### src/rtl/mem_read_scheduler_pkg.sv
// Shared types and constants for the packet-SRAM read scheduler.
// Holds the FSM state enum, the egress tag, descriptor field offsets,
// the region bounds of the three-region SRAM and the address-width derivation.
package mem_sched_pkg;

  typedef enum logic [1:0] {
    ST_IDLE  = 2'd0,
    ST_READ  = 2'd1,
    ST_DRAIN = 2'd2
  } state_e;

  localparam int EXTRA_W        = 2;
  localparam int SRC_W          = 2;
  localparam int DESC_START_LSB = 0;

  // Marker bundle that travels alongside each read so it lines up with i_data.
  typedef struct packed {
    logic               valid;
    logic               sof;
    logic               eof;
    logic [EXTRA_W-1:0] extra;
    logic [SRC_W-1:0]   src;
  } tag_t;

  function automatic int calc_aw(input int depth);
    return $clog2(depth);
  endfunction

  function automatic int desc_w(input int aw);
    return 2 * aw + EXTRA_W;
  endfunction

  function automatic int desc_end_lsb(input int aw);
    return aw;
  endfunction

  function automatic int desc_extra_lsb(input int aw);
    return 2 * aw;
  endfunction

  function automatic int region_lo(input int src);
    case (src)
      1:       return 1535;
      2:       return 3071;
      default: return 0;
    endcase
  endfunction

  // The last region runs to the top of the SRAM, so its bound follows the depth.
  function automatic int region_hi(input int src, input int depth);
    case (src)
      0:       return 1534;
      1:       return 3070;
      default: return depth - 1;
    endcase
  endfunction

endpackage

### src/rtl/mem_read_scheduler_if.sv
// Bank-side and egress-side signals of the read scheduler.
// master: the scheduler; slave: the SRAM bank plus egress MAC seen as one peer.
interface mem_read_scheduler_if #(
  parameter int AW = 13
) ();
  logic          i_tx_ready;
  logic          o_en_read;
  logic [AW-1:0] o_adr_out;
  logic [31:0]   i_data;
  logic [31:0]   o_data;
  logic          o_valid;
  logic          o_sof;
  logic          o_eof;
  logic [1:0]    o_extra_byte;
  logic [1:0]    o_src;

  modport master (
    input  i_tx_ready, i_data,
    output o_en_read, o_adr_out, o_data, o_valid, o_sof, o_eof, o_extra_byte, o_src
  );

  modport slave (
    output i_tx_ready, i_data,
    input  o_en_read, o_adr_out, o_data, o_valid, o_sof, o_eof, o_extra_byte, o_src
  );
endinterface

### src/rtl/mem_read_scheduler_rr_arbiter.sv
// Combinational round-robin arbiter: grants the first requester after last_i.
// Kept generic so the ingress side can reuse it.
module rr_arbiter #(
  parameter int N  = 3,
  parameter int SW = 2
) (
  input  logic [N-1:0]  req_i,
  input  logic [SW-1:0] last_i,
  output logic [N-1:0]  grant_o
);

  logic [SW-1:0] idx;
  logic          found;

  // Walk outward from the last grant; the nearest requester wins.
  always_comb begin
    grant_o = '0;
    idx     = '0;
    found   = 1'b0;
    for (int off = 1; off <= N; off++) begin
      idx = SW'((int'(last_i) + off) % N);
      if (!found && req_i[idx]) begin
        grant_o[idx] = 1'b1;
        found        = 1'b1;
      end
    end
  end

endmodule

### src/rtl/mem_read_scheduler.sv
// Read-side scheduler for the shared three-region packet SRAM.
// Pops end-of-frame descriptors round-robin, walks the frame's addresses with
// in-region wrap, and forwards the returned words to egress with frame markers.
// Optional build macro MEM_RD_SCHED_STATS_EN adds saturating per-source frame
// counters on o_frame_cnt.
module mem_read_scheduler
  import mem_sched_pkg::*;
#(
  parameter int pDEPTH_RAM = 4608,
  parameter int pN_SRC     = 3,
  parameter int pRD_LAT    = 2
) (
  input  logic                                        i_clk,
  input  logic                                        i_reset,
  input  logic [pN_SRC-1:0]                           i_desc_valid,
  input  logic [pN_SRC*(2*$clog2(pDEPTH_RAM)+2)-1:0]  i_desc,
  output logic [pN_SRC-1:0]                           o_desc_ready,
`ifdef MEM_RD_SCHED_STATS_EN
  output logic [pN_SRC*16-1:0]                        o_frame_cnt,
`endif
  mem_read_scheduler_if.master                        bus
);

  localparam int AW        = calc_aw(pDEPTH_RAM);
  localparam int DW        = desc_w(AW);
  localparam int END_LSB   = desc_end_lsb(AW);
  localparam int EXTRA_LSB = desc_extra_lsb(AW);
  localparam int DCW       = (pRD_LAT > 1) ? $clog2(pRD_LAT) : 1;
  localparam int PRE_IDX   = (pRD_LAT >= 2) ? pRD_LAT - 2 : 0;

  state_e          state_q;
  logic [AW-1:0]   adr_q, end_q;
  logic [1:0]      extra_q, src_q, last_grant_q;
  logic            en_read_q;
  tag_t            tag_q;
  logic [DCW-1:0]  drain_q;

  logic [pN_SRC-1:0] grant;
  logic [1:0]        g_idx;
  logic [DW-1:0]     sel_desc;
  logic [AW-1:0]     sel_start, sel_end, lo_adr, hi_adr, nxt_adr;
  logic [1:0]        sel_extra;
  logic              pop;

  rr_arbiter #(.N(pN_SRC), .SW(2)) u_arb (
    .req_i   (i_desc_valid),
    .last_i  (last_grant_q),
    .grant_o (grant)
  );

  // One-hot grant to source index.
  always_comb begin
    g_idx = '0;
    for (int i = 0; i < pN_SRC; i++) begin
      if (grant[i]) g_idx = 2'(i);
    end
  end

  assign sel_desc  = i_desc[int'(g_idx)*DW +: DW];
  assign sel_start = sel_desc[DESC_START_LSB +: AW];
  assign sel_end   = sel_desc[END_LSB +: AW];
  assign sel_extra = sel_desc[EXTRA_LSB +: EXTRA_W];

  // Pop is suppressed during reset so a descriptor is never lost to a flushed frame.
  assign pop          = i_reset && (state_q == ST_IDLE) && bus.i_tx_ready && (|i_desc_valid);
  assign o_desc_ready = pop ? grant : '0;

  // Wrap test precedes the increment, so end is always reachable within the region.
  assign lo_adr  = AW'(region_lo(int'(src_q)));
  assign hi_adr  = AW'(region_hi(int'(src_q), pDEPTH_RAM));
  assign nxt_adr = (adr_q == hi_adr) ? lo_adr : adr_q + AW'(1);

  // Frame sequencer with registered bank-side outputs and issue tag.
  always_ff @(posedge i_clk) begin
    if (!i_reset) begin
      state_q      <= ST_IDLE;
      adr_q        <= '0;
      end_q        <= '0;
      extra_q      <= '0;
      src_q        <= '0;
      last_grant_q <= 2'(pN_SRC - 1);
      en_read_q    <= 1'b0;
      tag_q        <= '0;
      drain_q      <= '0;
    end else begin
      case (state_q)
        ST_IDLE: begin
          en_read_q <= 1'b0;
          tag_q     <= '0;
          if (pop) begin
            state_q      <= ST_READ;
            adr_q        <= sel_start;
            end_q        <= sel_end;
            extra_q      <= sel_extra;
            src_q        <= g_idx;
            last_grant_q <= g_idx;
            en_read_q    <= 1'b1;
            tag_q        <= '{valid: 1'b1, sof: 1'b1, eof: (sel_start == sel_end),
                              extra: sel_extra, src: g_idx};
          end
        end
        ST_READ: begin
          if (adr_q == end_q) begin
            state_q   <= ST_DRAIN;
            en_read_q <= 1'b0;
            tag_q     <= '0;
            drain_q   <= DCW'(pRD_LAT - 1);
          end else begin
            adr_q     <= nxt_adr;
            en_read_q <= 1'b1;
            tag_q     <= '{valid: 1'b1, sof: 1'b0, eof: (nxt_adr == end_q),
                           extra: extra_q, src: src_q};
          end
        end
        ST_DRAIN: begin
          en_read_q <= 1'b0;
          tag_q     <= '0;
          if (drain_q == '0) state_q <= ST_IDLE;
          else               drain_q <= drain_q - DCW'(1);
        end
        default: state_q <= ST_IDLE;
      endcase
    end
  end

  tag_t        pipe_q [pRD_LAT];
  tag_t        pre_out;
  logic [31:0] data_q;

  // Stage feeding the output register; its valid marks the cycle i_data is live.
  always_comb begin
    pre_out = (pRD_LAT == 1) ? tag_q : pipe_q[PRE_IDX];
  end

  // Marker delay line and egress data capture.
  always_ff @(posedge i_clk) begin
    if (!i_reset) begin
      for (int i = 0; i < pRD_LAT; i++) pipe_q[i] <= '0;
      data_q <= '0;
    end else begin
      pipe_q[0] <= tag_q;
      for (int i = 1; i < pRD_LAT; i++) pipe_q[i] <= pipe_q[i-1];
      data_q <= pre_out.valid ? bus.i_data : '0;
    end
  end

  assign bus.o_en_read    = en_read_q;
  assign bus.o_adr_out    = adr_q;
  assign bus.o_data       = data_q;
  assign bus.o_valid      = pipe_q[pRD_LAT-1].valid;
  assign bus.o_sof        = pipe_q[pRD_LAT-1].sof;
  assign bus.o_eof        = pipe_q[pRD_LAT-1].eof;
  assign bus.o_extra_byte = pipe_q[pRD_LAT-1].extra;
  assign bus.o_src        = pipe_q[pRD_LAT-1].src;

`ifdef MEM_RD_SCHED_STATS_EN
  logic [15:0] cnt_q [pN_SRC];

  // Saturating per-source pop counters.
  always_ff @(posedge i_clk) begin
    if (!i_reset) begin
      for (int i = 0; i < pN_SRC; i++) cnt_q[i] <= '0;
    end else begin
      for (int i = 0; i < pN_SRC; i++) begin
        if (o_desc_ready[i] && (cnt_q[i] != 16'hFFFF)) cnt_q[i] <= cnt_q[i] + 16'd1;
      end
    end
  end

  // Flatten counters onto the stats port.
  always_comb begin
    o_frame_cnt = '0;
    for (int i = 0; i < pN_SRC; i++) o_frame_cnt[i*16 +: 16] = cnt_q[i];
  end
`endif

endmodule

### src/flat_wrapper.sv
// flat-port wrapper written by rule: the top's interface ports become plain ports
module mem_read_scheduler_flat import mem_sched_pkg::*;
#(
  parameter int pDEPTH_RAM = 4608,
  parameter int pN_SRC     = 3,
  parameter int pRD_LAT    = 2
)
  (i_clk, i_reset, i_desc_valid, i_desc, o_desc_ready, bus_i_tx_ready, bus_i_data, bus_o_en_read, bus_o_adr_out, bus_o_data, bus_o_valid, bus_o_sof, bus_o_eof, bus_o_extra_byte, bus_o_src);
  mem_read_scheduler_if #(.AW((13))) bus_i ();
  input  logic i_clk;
  input  logic i_reset;
  input  logic [pN_SRC-1:0] i_desc_valid;
  input  logic [pN_SRC*(2*$clog2(pDEPTH_RAM)+2)-1:0] i_desc;
  output logic [pN_SRC-1:0] o_desc_ready;
  input wire logic [$bits(bus_i.i_tx_ready)-1:0] bus_i_tx_ready;
  input wire logic [$bits(bus_i.i_data)-1:0] bus_i_data;
  output wire logic [$bits(bus_i.o_en_read)-1:0] bus_o_en_read;
  output wire logic [$bits(bus_i.o_adr_out)-1:0] bus_o_adr_out;
  output wire logic [$bits(bus_i.o_data)-1:0] bus_o_data;
  output wire logic [$bits(bus_i.o_valid)-1:0] bus_o_valid;
  output wire logic [$bits(bus_i.o_sof)-1:0] bus_o_sof;
  output wire logic [$bits(bus_i.o_eof)-1:0] bus_o_eof;
  output wire logic [$bits(bus_i.o_extra_byte)-1:0] bus_o_extra_byte;
  output wire logic [$bits(bus_i.o_src)-1:0] bus_o_src;
  assign bus_i.i_tx_ready = bus_i_tx_ready;
  assign bus_i.i_data = bus_i_data;
  assign bus_o_en_read = bus_i.o_en_read;
  assign bus_o_adr_out = bus_i.o_adr_out;
  assign bus_o_data = bus_i.o_data;
  assign bus_o_valid = bus_i.o_valid;
  assign bus_o_sof = bus_i.o_sof;
  assign bus_o_eof = bus_i.o_eof;
  assign bus_o_extra_byte = bus_i.o_extra_byte;
  assign bus_o_src = bus_i.o_src;
  mem_read_scheduler #(.pDEPTH_RAM(pDEPTH_RAM), .pN_SRC(pN_SRC), .pRD_LAT(pRD_LAT)) u_core (.i_clk(i_clk), .i_reset(i_reset), .i_desc_valid(i_desc_valid), .i_desc(i_desc), .o_desc_ready(o_desc_ready), .bus(bus_i));
endmodule
### config.mk
export PLATFORM = asap7
export DESIGN_NAME = mem_read_scheduler_flat
export DESIGN_NICKNAME = d
export VERILOG_FILES = /design/src/rtl/mem_read_scheduler_pkg.sv /design/src/rtl/mem_read_scheduler_if.sv /design/src/rtl/mem_read_scheduler_rr_arbiter.sv /design/src/rtl/mem_read_scheduler.sv /design/src/flat_wrapper.sv
export SDC_FILE = /design/constraint.sdc
export NUM_CORES = 1
export LEC_CHECK = 0
export BUFFER_PORTS_ARGS = -buffer_cell BUFx2_ASAP7_75t_R
export CAP_MARGIN = 30
export CORE_ASPECT_RATIO = 0.6
export CORE_MARGIN = 0.5
export CORE_UTILIZATION = 50
export CORNER = BC
export DETAILED_ROUTE_END_ITERATION = 10
export PLACE_DENSITY_LB_ADDON = 0.25
export SYNTH_ARGS = -nofsm -noshare
export SYNTH_HDL_FRONTEND = slang
export SYNTH_SLANG_ARGS = --single-unit
### constraint.sdc
# times in ps, capacitances in fF
create_clock -name i_clk -period 820 [get_ports i_clk]
set_clock_uncertainty 20 [all_clocks]
set_input_delay 164 -clock i_clk [delete_from_list [all_inputs] [get_ports i_clk]]
set_output_delay 164 -clock i_clk [all_outputs]
set_load 0.5 [all_outputs]
### asap7_excerpts/config.mk
# Some lines of asap7/config.mk
# A value set with ?= is a default, which the design's own settings replace.
export DONT_USE_CELLS          = *x1p*_ASAP7* *xp*_ASAP7*
export DONT_USE_CELLS          += SDF* ICG*
export IO_PLACER_H             ?= M4
export IO_PLACER_V             ?= M5
export PLACE_DENSITY ?= 0.60
export MIN_ROUTING_LAYER       ?= M2
export MIN_CLK_ROUTING_LAYER   ?= M4
export MAX_ROUTING_LAYER       ?= M7
### asap7_excerpts/tech.lef
# Some lines of asap7/lef/asap7_tech_1x_201209.lef
LAYER M1
  TYPE ROUTING ;
  DIRECTION VERTICAL ;
  PITCH 0.036 ;
  WIDTH 0.018 ;
END M1
LAYER M2
  TYPE ROUTING ;
  DIRECTION HORIZONTAL ;
  WIDTH 0.018 ;
  PITCH 0.045 0.036 ;
END M2
LAYER M3
  TYPE ROUTING ;
  DIRECTION VERTICAL ;
  PITCH 0.036 ;
  WIDTH 0.018 ;
END M3
LAYER M4
  TYPE ROUTING ;
  DIRECTION HORIZONTAL ;
  PITCH 0.048 ;
  WIDTH 0.024 ;
END M4
LAYER M5
  TYPE ROUTING ;
  DIRECTION VERTICAL ;
  PITCH 0.048 ;
  WIDTH 0.024 ;
END M5
LAYER M6
  TYPE ROUTING ;
  DIRECTION HORIZONTAL ;
  PITCH 0.064 ;
  WIDTH 0.032 ;
END M6
LAYER M7
  TYPE ROUTING ;
  DIRECTION VERTICAL ;
  PITCH 0.064 ;
  WIDTH 0.032 ;
  TYPE ROUTING ;
  DIRECTION VERTICAL ;
END M7
# Some lines of asap7/lef/asap7sc7p5t_28_R_1x_220121a.lef
SITE asap7sc7p5t
  CLASS CORE ;
  SIZE 0.054 BY 0.270 ;
END asap7sc7p5t
### asap7_excerpts/setRC.tcl
# Some lines of asap7/setRC.tcl
# kohm/um and fF/um, for estimates until the routed wires are extracted.
set_layer_rc -layer M2 -resistance 4.62311E-02 -capacitance 1.84542E-01
set_layer_rc -layer M3 -resistance 3.63251E-02 -capacitance 1.53955E-01
set_layer_rc -layer M4 -resistance 2.03083E-02 -capacitance 1.89434E-01
set_layer_rc -layer M5 -resistance 1.93005E-02 -capacitance 1.71593E-01
set_layer_rc -layer M6 -resistance 1.18619E-02 -capacitance 1.76146E-01
set_layer_rc -layer M7 -resistance 1.25311E-02 -capacitance 1.47030E-01
set_wire_rc -signal -resistance 3.23151E-02 -capacitance 1.73323E-01
set_wire_rc -clock -resistance 5.13971E-02 -capacitance 1.44549E-01
### asap7_excerpts/cells.lib
/* Excerpt of the cell library that the flow read, with its values unchanged. It holds, for a
   selection of cell families, the type with the most instances after synthesis. Some cells of the
   worst setup path after synthesis are included. Some of that path's arcs have their delay table,
   with only the index points near the path's slews and loads. Of an arc's conditions, only those
   that set its delay on the path are kept. The other tables are samples, cut to their first index
   points. All files have the units and conditions of the first. Everything else is left out. */
/* asap7/lib/NLDM/asap7sc7p5t_AO_RVT_FF_nldm_211120.lib.gz */
library (asap7sc7p5t_AO_RVT_FF_nldm_211120) {
  delay_model : table_lookup;
  capacitive_load_unit (1,ff);
  leakage_power_unit : "1pW";
  time_unit : "1ps";
  voltage_unit : "1V";
  nom_temperature : 0;
  nom_voltage : 0.77;
  operating_conditions (PVT_0P77V_0C) {
    process : 1;
    temperature : 0;
    voltage : 0.77;
  }
  lu_table_template (delay_template_7x7_x1) {
    variable_1 : input_net_transition;
    variable_2 : total_output_net_capacitance;
  }
  cell (AO21x1_ASAP7_75t_R) {
    area : 0.08748;
    pin (Y) {
      direction : output;
      function : "(A1 * A2) + (B)";
      timing () {
        related_pin : "B";
        timing_sense : positive_unate;
        timing_type : combinational;
        when : "(!A1 * A2)";
        cell_rise (delay_template_7x7_x1) {
          index_1 ("20, 40");
          index_2 ("0.72, 1.44, 2.88");
          values ( \
            "13.9533, 16.1035, 20.0729", \
            "16.7949, 18.9545, 22.9151" \
          );
        }
      }
    }
    pin (A1) {
      direction : input;
      capacitance : 0.620008;
    }
    pin (A2) {
      direction : input;
      capacitance : 0.634173;
    }
    pin (B) {
      direction : input;
      capacitance : 0.634463;
    }
  }
}
/* asap7/lib/NLDM/asap7sc7p5t_INVBUF_RVT_FF_nldm_220122.lib.gz */
library (asap7sc7p5t_INVBUF_RVT_FF_nldm_211120) {
  lu_table_template (delay_template_7x7_x1) {
    variable_1 : input_net_transition;
    variable_2 : total_output_net_capacitance;
  }
  cell (BUFx2_ASAP7_75t_R) {
    area : 0.0729;
    leakage_power () {
      value : 86.9786;
    }
    pin (Y) {
      direction : output;
      function : "A";
      timing () {
        related_pin : "A";
        timing_sense : positive_unate;
        timing_type : combinational;
        cell_rise (delay_template_7x7_x1) {
          index_1 ("40, 80");
          index_2 ("5.76, 11.52, 23.04");
          values ( \
            "27.2907, 35.1222, 50.3904", \
            "32.3042, 40.0777, 55.4388" \
          );
        }
        cell_fall (delay_template_7x7_x1) {
          index_1 ("5, 10, 20");
          index_2 ("2.88, 5.76, 11.52");
          values ( \
            "15.6055, 19.421, 26.363", \
            "17.2451, 21.0313, 27.9712", \
            "20.3794, 24.1683, 31.066" \
          );
        }
      }
    }
    pin (A) {
      direction : input;
      capacitance : 0.577042;
    }
  }
  cell (INVx1_ASAP7_75t_R) {
    area : 0.04374;
    leakage_power () {
      value : 32.6162;
    }
    pin (Y) {
      direction : output;
      function : "!A";
      timing () {
        related_pin : "A";
        timing_sense : negative_unate;
        timing_type : combinational;
        cell_rise (delay_template_7x7_x1) {
          index_1 ("10, 20");
          index_2 ("5.76, 11.52");
          values ( \
            "20.1878, 35.2695", \
            "23.6779, 38.7117" \
          );
        }
      }
    }
    pin (A) {
      direction : input;
      capacitance : 0.683716;
    }
  }
}
/* asap7/lib/NLDM/asap7sc7p5t_OA_RVT_FF_nldm_211120.lib.gz */
library (asap7sc7p5t_OA_RVT_FF_nldm_211120) {
  cell (OA21x2_ASAP7_75t_R) {
    area : 0.10206;
    leakage_power () {
      value : 118.393;
    }
    pin (Y) {
      direction : output;
      function : "(A1 * B) + (A2 * B)";
    }
    pin (A1) {
      direction : input;
      capacitance : 0.618357;
    }
    pin (A2) {
      direction : input;
      capacitance : 0.64849;
    }
    pin (B) {
      direction : input;
      capacitance : 0.636321;
    }
  }
}
/* asap7/lib/NLDM/asap7sc7p5t_SIMPLE_RVT_FF_nldm_211120.lib.gz */
library (asap7sc7p5t_SIMPLE_RVT_FF_nldm_250407) {
  lu_table_template (delay_template_7x7) {
    variable_1 : input_net_transition;
    variable_2 : total_output_net_capacitance;
  }
  cell (AND2x2_ASAP7_75t_R) {
    area : 0.08748;
    cell_leakage_power : 91.3895;
    leakage_power () {
      value : 91.3895;
    }
    pin (Y) {
      direction : output;
      function : "(A * B)";
    }
    pin (A) {
      direction : input;
      capacitance : 0.565527;
    }
    pin (B) {
      direction : input;
      capacitance : 0.577011;
    }
  }
  cell (AND3x1_ASAP7_75t_R) {
    area : 0.08748;
    pin (Y) {
      direction : output;
      function : "(A * B * C)";
      timing () {
        related_pin : "C";
        timing_sense : positive_unate;
        timing_type : combinational;
        cell_rise (delay_template_7x7) {
          index_1 ("5, 10");
          index_2 ("0.72, 1.44");
          values ( \
            "17.1344, 19.7394", \
            "17.804, 20.4043" \
          );
        }
      }
    }
    pin (A) {
      direction : input;
      capacitance : 0.653322;
    }
    pin (B) {
      direction : input;
      capacitance : 0.612447;
    }
    pin (C) {
      direction : input;
      capacitance : 0.645417;
    }
  }
}
/* asap7/lib/NLDM/asap7sc7p5t_SEQ_RVT_FF_nldm_220123.lib */
library (asap7sc7p5t_SEQ_RVT_FF_nldm_220123) {
  power_lut_template (passive_power_template_7x1) {
    variable_1 : input_transition_time;
  }
  cell (DFFHQNx1_ASAP7_75t_R) {
    area : 0.2916;
    leakage_power () {
      value : 150.698;
    }
    pin (QN) {
      direction : output;
      function : "IQN";
    }
    pin (CLK) {
      direction : input;
      capacitance : 0.52201;
      internal_power () {
        when : "(!D * !QN)";
        fall_power (passive_power_template_7x1) {
          index_1 ("5, 10");
          values ( \
            "0.729938, 0.724046" \
          );
        }
      }
    }
    pin (D) {
      direction : input;
      capacitance : 0.62135;
    }
    ff (IQN,IQNN) {
      clocked_on : "CLK";
      next_state : "!D";
    }
  }
}
-- Word-level counts from Yosys, hierarchy flattened
Memory sizes are Yosys's and may differ from the RTL's.
Cells that the tools add are included.
- input port bits: 122
- bits in registers: 75
- memories: 1
- bits in writable memories: 14
- shift operators: 1
- $lt $le $gt $ge: 6
- div/mod/pow operators: 3
- reductions and logical operators: 21
- eq/ne operators: 12
- multiplexer cells: 43
- multiply operators: 1
- bitwise logic cells: 4
- add/subtract/negate cells: 5
- memory list (memory ; depth ; width ; read ports ; clocked after Yosys merged registers in ; wr ports ; line ; text):
    u_core.pipe_q ; 2 ; 7 ; 2 ; 0 ; 2 ; mem_read_scheduler.sv:126 ; tag_t pipe_q [pRD_LAT];
- operator list (cell ; count):
    32-bit by 3-bit modulo with 32-bit output, second input constant ; 3
    84-bit by 32-bit indexed part select with 28-bit output ; 1
    13-bit == test ; 4
    13-bit one-hot mux with 2 select lines ; 2
    13-bit two-way mux ; 3
    7-bit two-way mux ; 4
    12-bit one-hot mux with 2 select lines ; 1
    7-bit one-hot mux with 3 select lines ; 1
    1-bit two-way mux ; 15
    13-bit by 1-bit adder with 13-bit output, second input constant ; 1
    3-bit two-way mux ; 4
    2-bit by 3-bit less-than comparator with 1-bit output, second input constant ; 3
    1-bit logical AND ; 8
    2-bit two-way mux ; 4
    2-bit by 2-bit adder with 3-bit output, second input constant ; 2
    1-bit binary-select mux with 2-bit select ; 3
    1-bit demux with 2-bit select ; 3
    2-bit by 1-bit greater-or-equal comparator with 1-bit output, second input constant ; 3
    3-bit OR ; 2
    2-bit one-hot mux with 3 select lines ; 1
    2-bit AND reduction ; 3
    3-bit AND reduction ; 2
    2-bit by 3-bit multiplier with 5-bit output, second input constant ; 1
    2-bit by 1-bit == test with 1-bit output, second input constant ; 2
    other kinds (13) ; 20

-- Longest topological paths before layout
- depth in word-level cells: 18
- mapped depth: 11

-- Hierarchy
Synthesis repeated with hierarchy kept, for this count alone.
- cells, all modules: 645
- area, all modules: 77.872 um^2
- modules (own cells, without submodules) (module ; area an instance (um^2) ; times used ; cells each ; seq. area each (um^2)):
    mem_read_scheduler ; 76.749 ; 1 ; 633 ; 25.369
    rr_arbiter ; 1.123 ; 1 ; 12 ; 0.000

-- Worst setup path after synthesis
OpenSTA, ideal clock, no wires.
- path kind: input to output
- start: input port i_desc_valid[1]
- end: output port o_desc_ready[0]
- stages: 6
- path buffers: 2
- slack: 351.3 ps
- data required time: 636.0 ps
- arrival: 284.7 ps
- cell sequence: BUFx2 -> INVx1 -> BUFx2 -> AO21x1 -> AO22x1 -> AND3x1
- word-level cells in the longest chain between the ends: 10
- elaborated cells on any way between the ends: 20
- those cells by class: 12 x mux; 2 x bitwise; 6 x reduce/logical
- ends and longest elaborated chain (what ; line ; text):
    start: declaration ; flat_wrapper.sv:12 ; input logic [pN_SRC-1:0] i_desc_valid;
    1-bit binary-select mux with 2-bit select ; mem_read_scheduler_rr_arbiter.sv:22 ; if (!found && req_i[idx]) begin
    1-bit two-way mux (not written as such) ; mem_read_scheduler_rr_arbiter.sv:22 ;
    1-bit two-way mux ; mem_read_scheduler_rr_arbiter.sv:22 ;
    1-bit logical NOT ; mem_read_scheduler_rr_arbiter.sv:22 ;
    1-bit logical AND ; mem_read_scheduler_rr_arbiter.sv:22 ;
    1-bit two-way mux ; mem_read_scheduler_rr_arbiter.sv:22 ;
    1-bit logical NOT ; mem_read_scheduler_rr_arbiter.sv:22 ;
    1-bit logical AND ; mem_read_scheduler_rr_arbiter.sv:22 ;
    3-bit two-way mux ; mem_read_scheduler_rr_arbiter.sv:22 ;
    3-bit two-way mux * ; mem_read_scheduler.sv:66 ; assign o_desc_ready = pop ? grant : '0;
    end: declaration ; flat_wrapper.sv:14 ; output logic [pN_SRC-1:0] o_desc_ready;
Mark *: on every way between the ends. The rest lies on a longest branch, timed or not. The select of a mux whose other input is x is not followed.

-- Worst setup path after layout
Ends and elaborated chain as after synthesis.

-- Cells and area after synthesis, for the excerpt's cell types
- instances and area (library cell ; count ; area of all instances (um^2)):
    DFFHQNx1 ; 87 ; 25.369
    INVx1 ; 68 ; 2.974
    BUFx2 ; 56 ; 4.082
    AND2x2 ; 54 ; 4.724
    AND3x1 ; 50 ; 4.374
    OA21x2 ; 41 ; 4.184
    AO21x1 ; 29 ; 2.537
    types not in the excerpt (32) ; 304 ; 36.887
    total ; 689 ; 85.133

-- Cell delays on the worst setup path before layout
OpenSTA, ideal clock, no wires.
- path kind: input to output
- arrival at the input port: 164.0 ps
- arc by arc (library cell ; timing arc ; edges ; slew at the input (ps) ; load capacitance (fF) ; arc delay (ps) ; arrival at the output (ps)):
    BUFx2 ; A->Y ; fall->fall ; 0.0 ; 4.62 ; 16.3 ; 180.3
    INVx1 ; A->Y ; fall->rise ; 14.5 ; 6.95 ; 24.9 ; 205.2
    BUFx2 ; A->Y ; rise->rise ; 43.3 ; 9.31 ; 32.5 ; 237.7
    AO21x1 ; B->Y ; rise->rise ; 31.0 ; 0.47 ; 14.8 ; 252.4
    AO22x1 ; B2->Y ; rise->rise ; 6.8 ; 0.65 ; 15.4 ; 267.8
    AND3x1 ; C->Y ; rise->rise ; 8.8 ; 0.50 ; 16.9 ; 284.7
- arrival: 284.7 ps
- data required time: 636.0 ps
- slack: 351.3 ps

==> results.py <==
metrics = {
    "run_status": {
        "outcome": "complete, no violations",
    },
    "cells_and_area": {
        "layout-drive-gt1-share": 0.528,
        "mostFrequentLayoutCells": "177 x BUFx2, 87 x DFFHQNx1, 68 x INVx1",
        "area_delta_synth_final_pct": 16.1,
        "final_common_cell": "BUFx2",
        "fin_nets": 941,
        "n_antenna_cell": 0,
        "design_area_um2": 98.8,
    },
    "grt": {
        "grt_start_max_net_pins": 75,
        "grt_pass1_vias": 6275,
        "grt_usage": 0.131,
        "grt-ovfl-total": 0,
        "grt_pass1_wl_mm": 3.27,
    },
    "sta": {
        "finalSetupViolCount": 0,
        "tightest_slew_ps": 205,
        "timing.final.max_slew_violations": 0,
        "min_period_ps": 570,
        "rsz0062_at_grt": "false",
        "fin_tns_setup_ps": 0,
        "max_freq_mhz": 1750,
        "setup_slack_ps": 250,
        "timing.final.crit_share": 0.696,
        "finalHoldViolCount": 0,
        "max_slew_margin": 0.360,
    },
    "min_path": {
        "hold_class": "reg2reg",
        "holdCritStartpoint": "u_core.pipe_q[0][2]",
        "holdPathEnd": "u_core.pipe_q[0][9]",
        "min_path_cells": 1,
    },
    "route": {
        "dr.pass1.iters": 4,
        "antenna_left": 0,
        "dr_total_vias": 7099,
        "wl_per_cell_um": 2.42,
        "drcViolationCount": 0,
        "totalWireLength_mm": 2.18,
        "drtIter0Drc": 205,
        "viasPerCell": 7.91,
    },
    "setup_path": {
        "cp_max_fo": 34,
        "r2r_slack_ps": 427,
        "reg2reg_depth": 8,
        "reg2reg_to": "u_core.tag_q[4]",
        "path_class": "in2out",
        "critPathArrivalTime_ps": 386,
        "cp-end-kind": "output pin",
        "worstSetupStartpointType": "input pin",
        "r2r-start": "u_core.last_grant_q[0]",
        "crit_required_ps": 636,
    },
    "power_and_ir_drop": {
        "netSwitchingFraction": 0.321,
        "seqPwrFrac": 0.411,
        "p_switching_w": 0.000143,
        "leakage_nw": 63.4,
        "p_clk_frac": 0.274,
        "power_density_nw_per_um2": 4510,
        "p_int_w": 0.000303,
        "p_comb_frac": 0.315,
        "ir_worst_vdd_mv": 1.30,
    },
    "logic_synthesis": {
        "syn-cell-area_um2": 85.1,
        "seq_area_frac_synth": 0.298,
        "avgSynthCellArea_um2": 0.124,
        "yosys_warnings": 1,
        "synth_xor_xnor_area_share": 0.0735,
        "ys_ff_latch": 87,
        "mappedNetlistNets": 811,
        "synth_cell_type_count": 39,
        "synth_comb_area_leader": "compound AO/OA/AOI/OAI gates",
        "synthAdderAreaFrac": 0,
        "synth-simple-area-share": 0.268,
        "syn_inst": 689,
        "synth_compound_area_frac": 0.271,
    },
    "floorplanning": {
        "num_rows": 37,
        "ios": 178,
        "core_area_um2": 168,
        "die-area_um2": 198,
        "initial_core_util": 0.507,
        "die_x_um": 17.8,
        "die_h_um": 11.1,
    },
    "clock_tree": {
        "clkTransAtPathRegs_ps": 24,
        "cts_setup_buffers": 0,
        "clk_path_buf_depth": 2,
        "hold_buffers": 0,
        "clkLatencyLatePin_ps": 51,
        "cts_buffers": 9,
        "cts.sink_count": 87,
        "cts_tree": "done",
        "cts_root_buf": "BUFx4",
        "cts_resized": 0,
        "htreeDepth": 3,
    },
    "place": {
        "dp_hpwl_mm": 1.69,
        "io_buffers": 177,
        "gp_congestion": 0.624,
        "dpl_cell_area_um2": 95.8,
        "place_ws_ps": 255,
    },
    "run": {
        "drv_cap": 0,
    },
}
cell type report:
cell class	instances	area, um^2
fill	865	69.0
tap	74	2.16
inverter	69	3.03
multi-input combinational	472	52.1
clock inverter	6	1.43
sequential	87	25.4
timing repair buffer	180	13.3
clock buffer	10	1.36
through the flow:
step	util	std cells	total power, W	hold WS, ps
floorplan	-	689	0.000302	12.8
detailed placement	0.571	881	0.000328	13.4
global placement	0.571	881	0.000327	13.0
CTS	0.587	897	0.000443	11.2
global route	0.589	898	0.000455	12.0
finish	0.589	898	0.000446	11.1
worst max path at each step:
stage | slack, ps | from | cells past startpoint | to
4_1_cts | 254 | i_desc_valid[1] | 6 | o_desc_ready[0]
6_report | 250 | i_desc_valid[1] | 6 | o_desc_ready[0]
5_1_grt | 242 | i_desc_valid[1] | 6 | o_desc_ready[0]
3_5_place_dp | 255 | i_desc_valid[1] | 6 | o_desc_ready[0]
3_3_place_gp | 262 | i_desc_valid[1] | 6 | o_desc_ready[0]
2_1_floorplan | 351 | i_desc_valid[1] | 6 | o_desc_ready[0]
routing by layer:
metal | vias to the layer above | wire length (um) | GRT usage
M5 | 0 | 66 | 0.0288
M3 | 655 | 884 | 0.217
M6 | 0 | 0 | 0
M7 | - | 0 | 0
M1 | 2648 | - | -
M4 | 125 | 375 | 0.0699
M2 | 3671 | 850 | 0.333
state kept, by name, indices dropped and copies added, names as in the netlist:
name / flops
u_core.pipe_q: 14
u_core.end_q: 13
u_core.bus.o_adr_out: 13
u_core.drain_q: 1
u_core.last_grant_q: 2
u_core.extra_q: 2
u_core.src_q: 1
u_core.bus.o_data: 32
u_core.tag_q: 7
u_core.state_q: 2
Yosys cell counts:
library cell | n | area share
AND2x2 | 54 | 0.055
AND3x1 | 50 | 0.051
AND4x1 | 7 | 0.0084
AND5x1 | 4 | 0.0055
AO211x2 | 1 | 0.0027
AO21x1 | 29 | 0.030
AO221x1 | 5 | 0.0086
AO221x2 | 2 | 0.0038
AO22x1 | 2 | 0.0031
AO31x2 | 1 | 0.0027
AO32x1 | 27 | 0.037
AOI21x1 | 3 | 0.0041
AOI221x1 | 2 | 0.0048
AOI22x1 | 1 | 0.0017
BUFx2 | 56 | 0.048
BUFx3 | 3 | 0.0031
BUFx4f | 1 | 0.0014
BUFx6f | 1 | 0.0017
DFFHQNx1 | 87 | 0.30
INVx1 | 68 | 0.035
INVx2 | 1 | 0.00069
NAND2x1 | 33 | 0.034
NAND3x1 | 3 | 0.0057
NOR2x1 | 28 | 0.029
NOR3x1 | 1 | 0.0019
OA211x2 | 31 | 0.042
OA21x2 | 41 | 0.049
OA222x2 | 2 | 0.0041
OA22x2 | 1 | 0.0017
OA31x2 | 25 | 0.064
OAI21x1 | 7 | 0.0096
OAI22x1 | 1 | 0.0017
OR2x2 | 39 | 0.040
OR3x1 | 21 | 0.022
OR3x2 | 2 | 0.0024
OR4x1 | 7 | 0.0084
OR5x1 | 3 | 0.0041
XNOR2x2 | 21 | 0.040
XOR2x2 | 18 | 0.034
worst max-delay path, cell delays in order:
cell and delay [ps]:
BUFx2 41, INVx1 94, AO21x1 33, AO22x1 19, AND3x1 13, BUFx2 13
logic make-up (layout without fill, tap and decap cells):
logic type                after synthesis  after routing
xor gates and xnor gates               39             39
and+or+nand+nor                       252            252
buffers and inverters                 130            265
AOI/OAI and AO/OA                     181            181
DFF                                    87             87
power groups by stage:
stage | sequential [W] | combinational (W) | clock (W)
after floorplan | 0.000183 | 0.000119 | 0
after global placement | 0.000190 | 0.000136 | 0
after detailed placement | 0.000190 | 0.000137 | 0
after CTS | 0.000184 | 0.000138 | 0.000122
after global routing | 0.000184 | 0.000145 | 0.000126
final | 0.000183 | 0.000141 | 0.000122
Power figures use the tool's default switching activity.
